### src/rtl/strip_pkg.sv
// Shared types for the strip scan controller: FSM state encoding and the
// address-width helper used to size column addresses.
package strip_pkg;

  typedef enum logic [2:0] {
    ST_IDLE,
    ST_SCAN,
    ST_FETCH,
    ST_WAIT,
    ST_OUT
  } strip_state_t;

  // Column address width; never collapses to zero for a one-column image.
  function automatic int strip_aw(input int n);
    return (n > 1) ? $clog2(n) : 1;
  endfunction

endpackage

### src/rtl/strip_col_detect.sv
// Column occupancy detector: OR-reduces the returned column word and flags
// a hit only while the controller is still searching, so the first occupied
// column is the only one reported.
module strip_col_detect #(
  parameter int IMG_H = 200
) (
  input  logic [IMG_H-1:0] col_data,
  input  logic             col_vld,
  input  logic             armed,
  output logic             hit
);

  // Any set pixel in a valid word during the search is a hit.
  always_comb begin
    hit = armed & col_vld & (|col_data);
  end

endmodule

### src/rtl/strip_scan_ctrl.sv
// Test-strip extraction controller. Streams column reads left to right,
// stops at the first occupied column c, reads column min(c+STRIP_OFFSET,
// IMG_W-1) and presents it on a valid/ready result port.
// Optional build macro: STRIP_SCAN_CYCLES_EN adds the scan_cycles output.
module strip_scan_ctrl
  import strip_pkg::*;
#(
  parameter int IMG_W        = 200,
  parameter int IMG_H        = 200,
  parameter int STRIP_OFFSET = 30
) (
  input  logic                       clk,
  input  logic                       rst_n,
  input  logic                       start,
  output logic                       busy,
  output logic                       col_rd_en,
  output logic [$clog2(IMG_W)-1:0]   col_addr,
  input  logic [IMG_H-1:0]           col_data,
  output logic                       strip_valid,
  input  logic                       strip_ready,
  output logic [IMG_H-1:0]           strip_data,
  output logic [$clog2(IMG_W)-1:0]   strip_col,
  output logic                       strip_found
`ifdef STRIP_SCAN_CYCLES_EN
  ,
  output logic [$clog2(IMG_W+4):0]   scan_cycles
`endif
);

  localparam int AW = strip_aw(IMG_W);

  // Arithmetic is one bit wider than the address so the counter can reach
  // IMG_W and the offset sum cannot wrap before the clamp.
  localparam logic [AW:0] ONE_C  = (AW+1)'(1);
  localparam logic [AW:0] W_C    = (AW+1)'(IMG_W);
  localparam logic [AW:0] LAST_C = (AW+1)'(IMG_W-1);
  localparam logic [AW:0] OFF_C  = (AW+1)'(STRIP_OFFSET);

  strip_state_t state;

  logic [AW:0]   scan_cnt;   // index k of the current SCAN cycle
  logic [AW:0]   scan_nxt;
  logic [AW:0]   hit_col;    // column whose word is on col_data now
  logic [AW:0]   tgt_sum;
  logic [AW-1:0] tgt;
  // vld_pipe[0]: read issued this cycle, vld_pipe[1]: its data is on col_data
  logic [1:0]    vld_pipe;
  logic          hit;

  assign col_rd_en = vld_pipe[0];

  // Next scan index, current data column and clamped strip target.
  always_comb begin
    scan_nxt = scan_cnt + ONE_C;
    hit_col  = scan_cnt - ONE_C;
    tgt_sum  = hit_col + OFF_C;
    tgt      = (tgt_sum > LAST_C) ? LAST_C[AW-1:0] : tgt_sum[AW-1:0];
  end

  strip_col_detect #(
    .IMG_H (IMG_H)
  ) u_detect (
    .col_data (col_data),
    .col_vld  (vld_pipe[1]),
    .armed    (state == ST_SCAN),
    .hit      (hit)
  );

  // Control FSM, read pipeline and result registers.
  always_ff @(posedge clk or negedge rst_n) begin
    if (!rst_n) begin
      state       <= ST_IDLE;
      busy        <= 1'b0;
      vld_pipe    <= 2'b00;
      col_addr    <= '0;
      scan_cnt    <= '0;
      strip_valid <= 1'b0;
      strip_found <= 1'b0;
      strip_data  <= '0;
      strip_col   <= '0;
    end else begin
      vld_pipe[1] <= vld_pipe[0];
      case (state)
        ST_IDLE: begin
          scan_cnt <= '0;
          if (start) begin
            state       <= ST_SCAN;
            busy        <= 1'b1;
            vld_pipe[0] <= 1'b1;
            col_addr    <= '0;
          end
        end
        ST_SCAN: begin
          if (hit) begin
            // Reads still in flight past the hit are simply never looked at.
            state       <= ST_FETCH;
            vld_pipe[0] <= 1'b1;
            col_addr    <= tgt;
          end else if (vld_pipe[1] && (scan_cnt == W_C)) begin
            // Last column came back empty: report an empty image.
            state       <= ST_OUT;
            vld_pipe[0] <= 1'b0;
            strip_valid <= 1'b1;
            strip_found <= 1'b0;
            strip_data  <= '0;
            strip_col   <= '0;
          end else begin
            scan_cnt    <= scan_nxt;
            vld_pipe[0] <= (scan_nxt < W_C);
            if (scan_nxt < W_C) col_addr <= scan_nxt[AW-1:0];
          end
        end
        ST_FETCH: begin
          vld_pipe[0] <= 1'b0;
          state       <= ST_WAIT;
        end
        ST_WAIT: begin
          strip_data  <= col_data;
          strip_col   <= col_addr;
          strip_found <= 1'b1;
          strip_valid <= 1'b1;
          state       <= ST_OUT;
        end
        ST_OUT: begin
          if (strip_ready) begin
            strip_valid <= 1'b0;
            busy        <= 1'b0;
            state       <= ST_IDLE;
          end
        end
        default: state <= ST_IDLE;
      endcase
    end
  end

`ifdef STRIP_SCAN_CYCLES_EN
  localparam int CW = $clog2(IMG_W+4) + 1;

  // Counts working cycles of a request; frozen while the result waits.
  always_ff @(posedge clk or negedge rst_n) begin
    if (!rst_n)
      scan_cycles <= '0;
    else if (state == ST_IDLE && start)
      scan_cycles <= '0;
    else if (busy && state != ST_OUT)
      scan_cycles <= scan_cycles + CW'(1);
  end
`endif

endmodule
### config.mk
export PLATFORM = ihp-sg13g2
export DESIGN_NAME = strip_scan_ctrl
export DESIGN_NICKNAME = d
export VERILOG_FILES = /design/src/rtl/strip_pkg.sv /design/src/rtl/strip_col_detect.sv /design/src/rtl/strip_scan_ctrl.sv
export SDC_FILE = /design/constraint.sdc
export NUM_CORES = 1
export LEC_CHECK = 0
export ABC_CLOCK_PERIOD_IN_PS = 4110
export BUFFER_PORTS_ARGS = -buffer_cell sg13g2_buf_2
export CORE_MARGIN = 20
export CORE_UTILIZATION = 40
export CTS_CLUSTER_DIAMETER = 120
export DETAILED_ROUTE_END_ITERATION = 8
export GPL_TIMING_DRIVEN = 0
export PLACE_DENSITY = 0.67
export SLEW_MARGIN = 20
export SYNTH_ARGS = -nofsm -noshare
export SYNTH_HDL_FRONTEND = slang
export SYNTH_SLANG_ARGS = --single-unit
### constraint.sdc
create_clock -name clk -period 4.11 [get_ports clk]
set_clock_uncertainty 0.2 [all_clocks]
set_input_delay 0.411 -clock clk [delete_from_list [all_inputs] [get_ports clk]]
set_output_delay 0.411 -clock clk [all_outputs]
set_load 0.01 [all_outputs]
## Yosys cells after proc, flatten, opt, wreduce, memory -nomap -nowiden

Cells that the tools add are included.
W data, S select, Z words.

- Register bits after elaboration: 233
- Output and inout bits: 220
- Logic and storage cells: 77
- Input port bits: 204

- $add $sub $neg: 3
- Equality and inequality tests: 13
- Order comparisons: 2
- Reductions and logical operators: 15
- Multiplexer cells: 32
- Bitwise operators: 2

Operators with widths:

| kind | number |
|---|---|
| $mux W200 | 2 |
| $pmux W200 S2 | 1 |
| $reduce_or A200 Y1 | 1 |
| $mux W8 | 7 |
| $pmux W8 S2 | 2 |
| $mux W9 | 2 |
| $pmux W9 S2 | 1 |
| $pmux W3 S5 | 1 |
| $mux W3 | 4 |
| $reduce_and A3 Y1 | 4 |
| $ne A2 B2 Y1 const B | 5 |
| $add A9 B1 Y9 const B | 1 |
| $add A9 B5 Y9 const B | 1 |
| $eq A9 B8 Y1 const B | 1 |
| $gt A9 B8 Y1 const B | 1 |
| $lt A9 B8 Y1 const B | 1 |
| $ne A3 B3 Y1 const B | 3 |
| $sub A9 B1 Y9 const B | 1 |
| $mux W1 | 8 |
| $reduce_and A4 Y1 | 2 |
| $eq A3 B2 Y1 const B | 2 |
| $pmux W1 S3 | 2 |
| $reduce_bool A2 Y1 | 3 |
| $reduce_bool A3 Y1 | 2 |
| 7 further kinds | 9 |

## Logic depth before layout (Yosys ltp)

Gate-level depths: netlist of the first run.

- Word-level depth: 6
- Mapped depth: 13
- Mapped depth without buffers: 8

## By module

Synthesis of the first run repeated with hierarchy kept, for this count alone.

- Cells, all modules: 932
- Area, all modules: 17889.2 um^2

Modules (own cells, without submodules):

| module | sequential area each (um^2) | area an instance (um^2) | cells an instance | instances |
|---|---|---|---|---|
| strip_scan_ctrl | 11414.4 | 16992.9 | 863 | 1 |
| strip_col_detect | 0.0 | 896.3 | 69 | 1 |

## Worst setup path after synthesis of the first run

Ideal clock, no wire load.

- Path type: input to register
- Start point: input port col_data[15]
- End point: register strip_col[1]
- Path slack: 2.055 ns
- Data required time: 3.791 ns
- Library setup time: 0.119 ns
- Stages on the path: 13
- Buffers on the path: 5
- Arrival time: 1.737 ns
- Path through: nor4_1 -> nand4_1 -> nor4_2 -> nand4_1 -> buf_4 -> nand2_2 -> buf_8 -> a21oi_2 -> nand2b_2 -> buf_8 -> buf_16 -> buf_8 -> a21o_1

- Longest elaborated chain between the ends: 4

Ends and longest elaborated chain:

| item | line | RTL |
|---|---|---|
| from (decl) | strip_scan_ctrl.sv:18 | `input logic [IMG_H-1:0] col_data,` |
| $reduce_or A200 Y1 | strip_col_detect.sv:15 | `hit = armed & col_vld & (\|col_data);` |
| $and A1 B1 Y1 | strip_col_detect.sv:15 |  |
| $ne A2 B2 Y1 (no line) | n/a |  |
| $reduce_and A3 Y1 (no line) | n/a |  |
| to (signal assigned) | strip_scan_ctrl.sv:119 | `strip_col <= col_addr;` |
| to (decl) | strip_scan_ctrl.sv:22 | `output logic [$clog2(IMG_W)-1:0] strip_col,` |

No other way between the ends.
A chain may end at the register's enable or synchronous reset.

## Final worst setup path of the first run

- Start point: input port col_data[14]
- End point: register strip_data[12]

- Longest elaborated chain between the ends: 4

Ends and longest elaborated chain:

| item | line | RTL |
|---|---|---|
| $reduce_or A200 Y1 | strip_col_detect.sv:15 |  |
| $and A1 B1 Y1 | strip_col_detect.sv:15 |  |
| $ne A2 B2 Y1 (no line) | n/a |  |
| $reduce_and A3 Y1 (no line) | n/a |  |
| to (signal assigned) | strip_scan_ctrl.sv:118 | `strip_data <= col_data;` |
| to (decl) | strip_scan_ctrl.sv:21 | `output logic [IMG_H-1:0] strip_data,` |

No other way between the ends.

==> metrics.md, run 1 <==
| Metric | Value |
|---|---|
| Final std cells w/o fill | 1516 |
| First DRT Iteration DRCs | 417 |
| Share of cells above drive strength 1 | 33.2% |
| DRT Pass-1 Iters | 4 |
| Slowest cell on crit path | nor4_1 |
| Post_cts resized | 0 |
| Clock tree buffer depth | 3 |
| Crit path cell chain | buf_2, nor4_1, nand4_1, nor4_1, nand4_1, buf_4, nand2_2, buf_8, buf_1, a21oi_2, nand2b_2, buf_8, buf_1, buf_16, buf_1, buf_8, buf_1, a21o_1 |
| Worst path required time | 4.08 ns |
| Ant. Diodes | 0 |
| Unrepaired setup endpoints after global routing | false |
| # DRC | 0 |
| Buf/Inv on CP | 10 |
| GR Util All Layers | 10.7% |
| I/O pins | 424 |
| Largest net degree at the start of global routing | 9 |
| Most frequent CP cell | buf_1 |
| Leak | 1540 nW |
| Metal2 WL | 29000 µm |
| Hold Path Class | flip-flop to flip-flop |
| Max-fanout violation count | 0 |
| Starting Density | 40.5% |
| N_taps | 0 |
| Crit start category | input pin |
| Final nets | 1718 |
| Sink Count | 233 |
| Placer Congestion | 0.596 |
| Status | complete, no violations |
| Max-slew headroom | 80.9% |
| Mean Syn Cell Area | 20.1 µm² |
| Slew Viols, Final | 0 |
| Htree depth | 3 |
| Final setup fails | 0 |
| First-pass GRT wire length | 79300 µm |
| FP Rows | 57 |
| Metal4 wire len | 1130 µm |
| Worst path max stage delay | 0.33 ns |
| P per Cell Area | 379 mW/mm² |
| Setup repair bufs after CTS | 0 |
| Count of mapped cells out of synthesis | 947 |
| Clock transition at path regs | 0.03 ns |
| Worst-Margin Slew | 0.478 ns |
| Vias in the first global route | 10.0k |
| Area taken by flip-flops and latches | 0.0114 mm² |
| Mapped cell area | 0.0190 mm² |
| Die Wd | 258 µm |
| CP Class | input pin to flip-flop |
| Detail Route Antenna Nets | 0 |
| CTS Buf Count | 39 |
| Yosys warning count | 1 |
| Final worst-path cycle share | 87.1% |
| Clock root buffer | buf_8 |
| Vias per cell | 6.21 |
| Fin crit period | 3.58 ns |
| Synth-to-Final Area Change | 33.1% |
| Max VDD drop | 4.46 mV |
| IO buf count | 423 |
| Final instance area | 0.0253 mm² |
| Area used by multi-input combinational logic | 0.00680 mm² |
| Area of the die | 0.0666 mm² |
| Sequential area share after synthesis | 60.0% |
| WL final | 57200 µm |
| Clock Latency Late Sink | 0.29 ns |
| Main flop type after synthesis | dfrbpq_1 |
| Total power draw | 0.00962 W |
| Die height | 258 µm |
| Hold-fix buffers at CTS | 0 |
| Synthesized flop and latch total | 233 |
| CP Max Fanout | 8 |
| CTS tree | built |
| CP top delay family | buffers and inverters |
| # fillers | 2565 |
| Critical path endpoint category | flip-flop |
| Post-Place Cell Area | 0.0236 mm² |
| GR Overflow Total | 0 |
| Via count | 9408 |
| Arr. time, crit path | 3.55 ns |
| Synth cell types | 32 |
| Initial antenna violation count | 0 |
| Max-Cap Viols | 0 |
| Syn Nets | 1151 |
| # placed instances | 1473 |
| Wirelength per Cell | 37.7 µm |
| Setup TNS | 0 ns |
| Metal3 Wirelength | 27000 µm |
| Core Region | 0.0470 mm² |
| Fin. Hold Viols | 0 |
| Fmax | 279 MHz |
| Placed wire-length estimate | 47100 µm |
[stage by stage]
step                hold slack [ns]  utilization [%]  worst slack (ns)
floorplan                    0.0262                -              2.05
global placement            0.00882             48.7             0.274
detailed placement           0.0121             50.3            0.0325
CTS                          0.0199             54.0             0.350
global route                 0.0256             54.0             0.146
finish                       0.0239             54.0             0.530
[flip-flops by register name, indices dropped and copies added (netlist names), 2 cells and up]
signal	flops
vld_pipe	2
state	3
col_addr	8
strip_col	8
strip_data	200
scan_cnt	9
[cell type report]
type	count	area share, %
sequential	233	45.0
multi-input combinational	638	26.8
timing repair buffer	526	18.1
clock buffer	42	6.75
buffer	69	3.11
inverter	7	0.150
clock inverter	1	0.0215
[cell usage in the layout, fill, tap and decap left out, types with 2 or more instances in the layout]
cell type and n:
buf_1 138, nand2_1 15, inv_1 8, or2_1 5
a21oi_1 14, nor2_1 20, buf_2 441, and4_1 2
nand4_1 15, and2_1 218, nand3_1 12, a22oi_1 6
nor3_1 6, buf_8 21, a21o_1 214, nor4_1 54
a221oi_1 3, or4_1 2, buf_4 3, o21ai_1 29
buf_16 34, dfrbpq_1 233, nand2b_1 6, mux2_1 9
[per-layer routing]
metal | vias up | track usage, % | share of wire, %
Metal2 | 4576 | 25.0 | 51
Metal4 | 8 | 0.111 | 2.0
Metal1 | 4634 | - | -
Metal5 | - | 0 | 0.073
Metal3 | 190 | 18.3 | 47
[cell families after synthesis]
logic type,share of synthesized area [%]
AOI/OAI and AO/OA,17.0
xor gates and xnor gates,0.0762
buffers and inverters,4.35
DFF,60.0
muxes,0.858
and+or+nand+nor,17.8
[Yosys cell counts, types with 7 or more instances]
master | n | area, µm²
buf_2 | 18 | 163
nor2_1 | 20 | 145
o21ai_1 | 29 | 263
mux2_1 | 9 | 163
buf_8 | 12 | 283
nand3_1 | 12 | 109
buf_1 | 35 | 254
a21o_1 | 214 | 2720
nand4_1 | 15 | 163
nor4_1 | 54 | 588
and2_1 | 218 | 1980
nand2_1 | 15 | 109
dfrbpq_1 | 233 | 11400
a21oi_1 | 14 | 127
inv_1 | 7 | 38.1
[where the power goes]
group | internal [W] | switching (W)
combinational | 0.00139 | 0.00137
sequential | 0.00450 | 0.000319
clock | 0.00133 | 0.000710
[final timing paths]
path / start / slack, ns / end / cells past startpoint
min in group asynchronous: rst_n / 0.52 / strip_found / 3
min: vld_pipe[0] / 0.02 / vld_pipe[1] / 0
max in group asynchronous: rst_n / 2.34 / strip_data[169] / 6
min reg2reg: vld_pipe[0] / 0.02 / vld_pipe[1] / 0
max reg2reg: scan_cnt[4] / 1.38 / strip_data[12] / 13
max: col_data[14] / 0.53 / strip_data[12] / 18
(Power assumes the default switching activity.)
==> run 2, diff against run 1 <==
ABC_CLOCK_PERIOD_IN_PS = 4400   (was 4110)
GPL_TIMING_DRIVEN = 1   (was 0)
clock period = 4.4 ns   (was 4.11 ns; I/O delays follow)
==> metrics.md, run 2 (synthesis gave the netlist of run 1 again) <==
| Metric | Value |
|---|---|
| Status | complete, no violations (unchanged) |
| Placed wire-length estimate | 43000 µm (was 47100 µm) |
| Detail Route Antenna Nets | 0 (unchanged) |
| WL final | 51900 µm (was 57200 µm) |
| Crit path cell chain | buf_2, nor4_1, nand4_1, nor4_1, nand4_1, nand2_2, a21oi_2, nand2b_2, buf_1, buf_1, buf_1, buf_1, a21o_1 (was buf_2, nor4_1, nand4_1, nor4_1, nand4_1, buf_4, nand2_2, buf_8, buf_1, a21oi_2, nand2b_2, buf_8, buf_1, buf_16, buf_1, buf_8, buf_1, a21o_1) |
| Hold Path Class | flip-flop to flip-flop (unchanged) |
| Die height | 258 µm (unchanged) |
| Metal3 Wirelength | 25300 µm (was 27000 µm) |
| Clock Latency Late Sink | 0.29 ns (about the same) |
| Post_cts resized | 0 (unchanged) |
| Most frequent cells in the layout | 424 x buf_2, 233 x dfrbpq_1, 218 x and2_1, 214 x a21o_1, 121 x buf_1 (was 441 x buf_2, 233 x dfrbpq_1, 218 x and2_1, 214 x a21o_1, 138 x buf_1) |
| Wirelength per Cell | 35.4 µm (was 37.7 µm) |
| # DRC | 0 (unchanged) |
| Slew Viols, Final | 0 (unchanged) |
| Max-fanout violation count | 0 (unchanged) |
| Hold-fix buffers at CTS | 0 (unchanged) |
| Leak | 1570 nW (was 1540 nW) |
| Final Util | 52.6% (was 54.0%) |
| CP Class | input pin to flip-flop (unchanged) |
| Area of the die | 0.0666 mm² (unchanged) |
| Final nets | 1668 (was 1718) |
| Top flop regs | strip_data (200), scan_cnt (9) (unchanged) |
| Die Wd | 258 µm (unchanged) |
| Vias in the first global route | 9880 (was 10.0k) |
| Sink Count | 233 (unchanged) |
| Critical path endpoint category | flip-flop (unchanged) |
| Crit start category | input pin (unchanged) |
| Worst path max stage delay | 0.51 ns (was 0.33 ns) |
| CP Max Fanout | 8 (unchanged) |
| Slowest cell on crit path | nor4_1 (unchanged) |
| Max-slew headroom | 76.0% (was 80.9%) |
| Vias per cell | 6.12 (was 6.21) |
| Fmax | 302 MHz |
| Worst-Margin Slew | 0.601 ns (was 0.478 ns) |
| Max-Cap Viols | 0 (unchanged) |
| Clock root buffer | buf_8 (unchanged) |
| Via count | 8978 (was 9408) |
| Core Region | 0.0470 mm² (unchanged) |
| Clock tree buffer depth | 3 (unchanged) |
| Worst path required time | 4.37 ns (was 4.08 ns) |
| I/O pins | 424 (unchanged) |
| Metal2 WL | 25700 µm (was 29000 µm) |
| Final setup fails | 0 (unchanged) |
| Setup repair bufs after CTS | 0 (unchanged) |
| Area taken by flip-flops and latches | 0.0114 mm² (unchanged) |
| Unrepaired setup endpoints after global routing | false (unchanged) |
| CTS tree | built (unchanged) |
| First-pass GRT wire length | 74700 µm (was 79300 µm) |
| Share of cells above drive strength 1 | 32.1% (was 33.2%) |
| Clock transition at path regs | 0.03 ns (about the same) |
| Htree depth | 3 (unchanged) |
| GR Overflow Total | 0 (unchanged) |
| Synth-to-Final Area Change | 29.7% (was 33.1%) |
| Setup TNS | 0 ns (unchanged) |
| CTS Buf Count | 39 (unchanged) |
| Area used by multi-input combinational logic | 0.00680 mm² (unchanged) |
| P per Cell Area | 354 mW/mm² (was 379 mW/mm²) |
| Fin crit period | 3.31 ns |
| DRT Pass-1 Iters | 6 (was 4) |
| Max VDD drop | 4.53 mV (was 4.46 mV) |
| Commonest non-fill, non-tap cell in the layout | buf_2 (unchanged) |
| Initial antenna violation count | 0 (unchanged) |
| IO buf count | 423 (unchanged) |
| First DRT Iteration DRCs | 340 (was 417) |
| Starting Density | 40.5% (unchanged) |
| Most frequent CP cell | buf_1 (unchanged) |
| GR Util All Layers | 9.85% (was 10.7%) |
| FP Rows | 57 (unchanged) |
| Fin. Hold Viols | 0 (unchanged) |
| Largest net degree at the start of global routing | 9 (unchanged) |
| N_taps | 0 (unchanged) |
| # fillers | 2580 (was 2565) |
| Number of flip-flops in the largest register | 200 (unchanged) |
| Final worst-path cycle share | 75.2% |
| Arr. time, crit path | 3.28 ns (was 3.55 ns) |
| Placer Congestion | 0.600 (was 0.596) |
| Ant. Diodes | 0 (unchanged) |
| Largest Register | strip_data (unchanged) |
| Metal4 wire len | 803 µm (was 1130 µm) |
==> run 2: metrics by stage <==
stage | cells | area (µm²) | power (W) | setup slack (ns) | hold slack (ns)
finish | 1466 | 24700 | 0.00875 | 1.09 | 0.0306
global route | 1466 | 24700 | 0.00911 | 0.763 | 0.0447
CTS | 1466 | 24700 | 0.00878 | 0.999 | 0.0353
floorplan | 947 | 19000 | 0.00573 | 2.32 | 0.0262
detailed placement | 1423 | 23000 | 0.00690 | 0.674 | 0.0314
global placement | 1423 | 23000 | 0.00687 | 0.811 | 0.0239
==> run 2: final timing paths <==
kind,slack [ns],depth (start not counted),start,endpoint
hold / removal,0.03,0,vld_pipe[0],vld_pipe[1]
hold reg to reg,0.03,0,vld_pipe[0],vld_pipe[1]
setup / recovery,1.09,13,col_data[14],strip_data[56]
min in group asynchronous,0.21,1,rst_n,strip_data[65]
setup reg to reg,2.18,10,state[0],strip_data[140]
max in group asynchronous,2.81,5,rst_n,strip_data[133]
==> run 2: per-layer routing <==
metal	part of all wire (%)	track usage [%]	vias to the layer above
Metal5	0	0	-
Metal1	-	-	4531
Metal2	50	22.4	4318
Metal4	1.5	0.0524	0
Metal3	49	17.4	129
==> run 2: power breakdown <==
part,total (W),switching [W],internal [W]
combinational,0.00233,0.00115,0.00118
clock,0.00188,0.000638,0.00124
sequential,0.00454,0.000335,0.00420
==> run 2: critical path, delay by kind of cell <==
kind / cells / cell delay (ns)
compound gates: 2 / 0.23
buf+inv: 5 / 0.71
simple gates: 6 / 1.88
==> run 2: area by class of cell <==
| class | count | share of cell area (%) |
|---|---|---|
| flip-flops and latches | 233 | 46.2 |
| multi-input cells | 638 | 27.5 |
| repair buffers | 545 | 19.1 |
| clock buffers | 42 | 6.92 |
| inverters | 7 | 0.154 |
| clock inverters | 1 | 0.0220 |
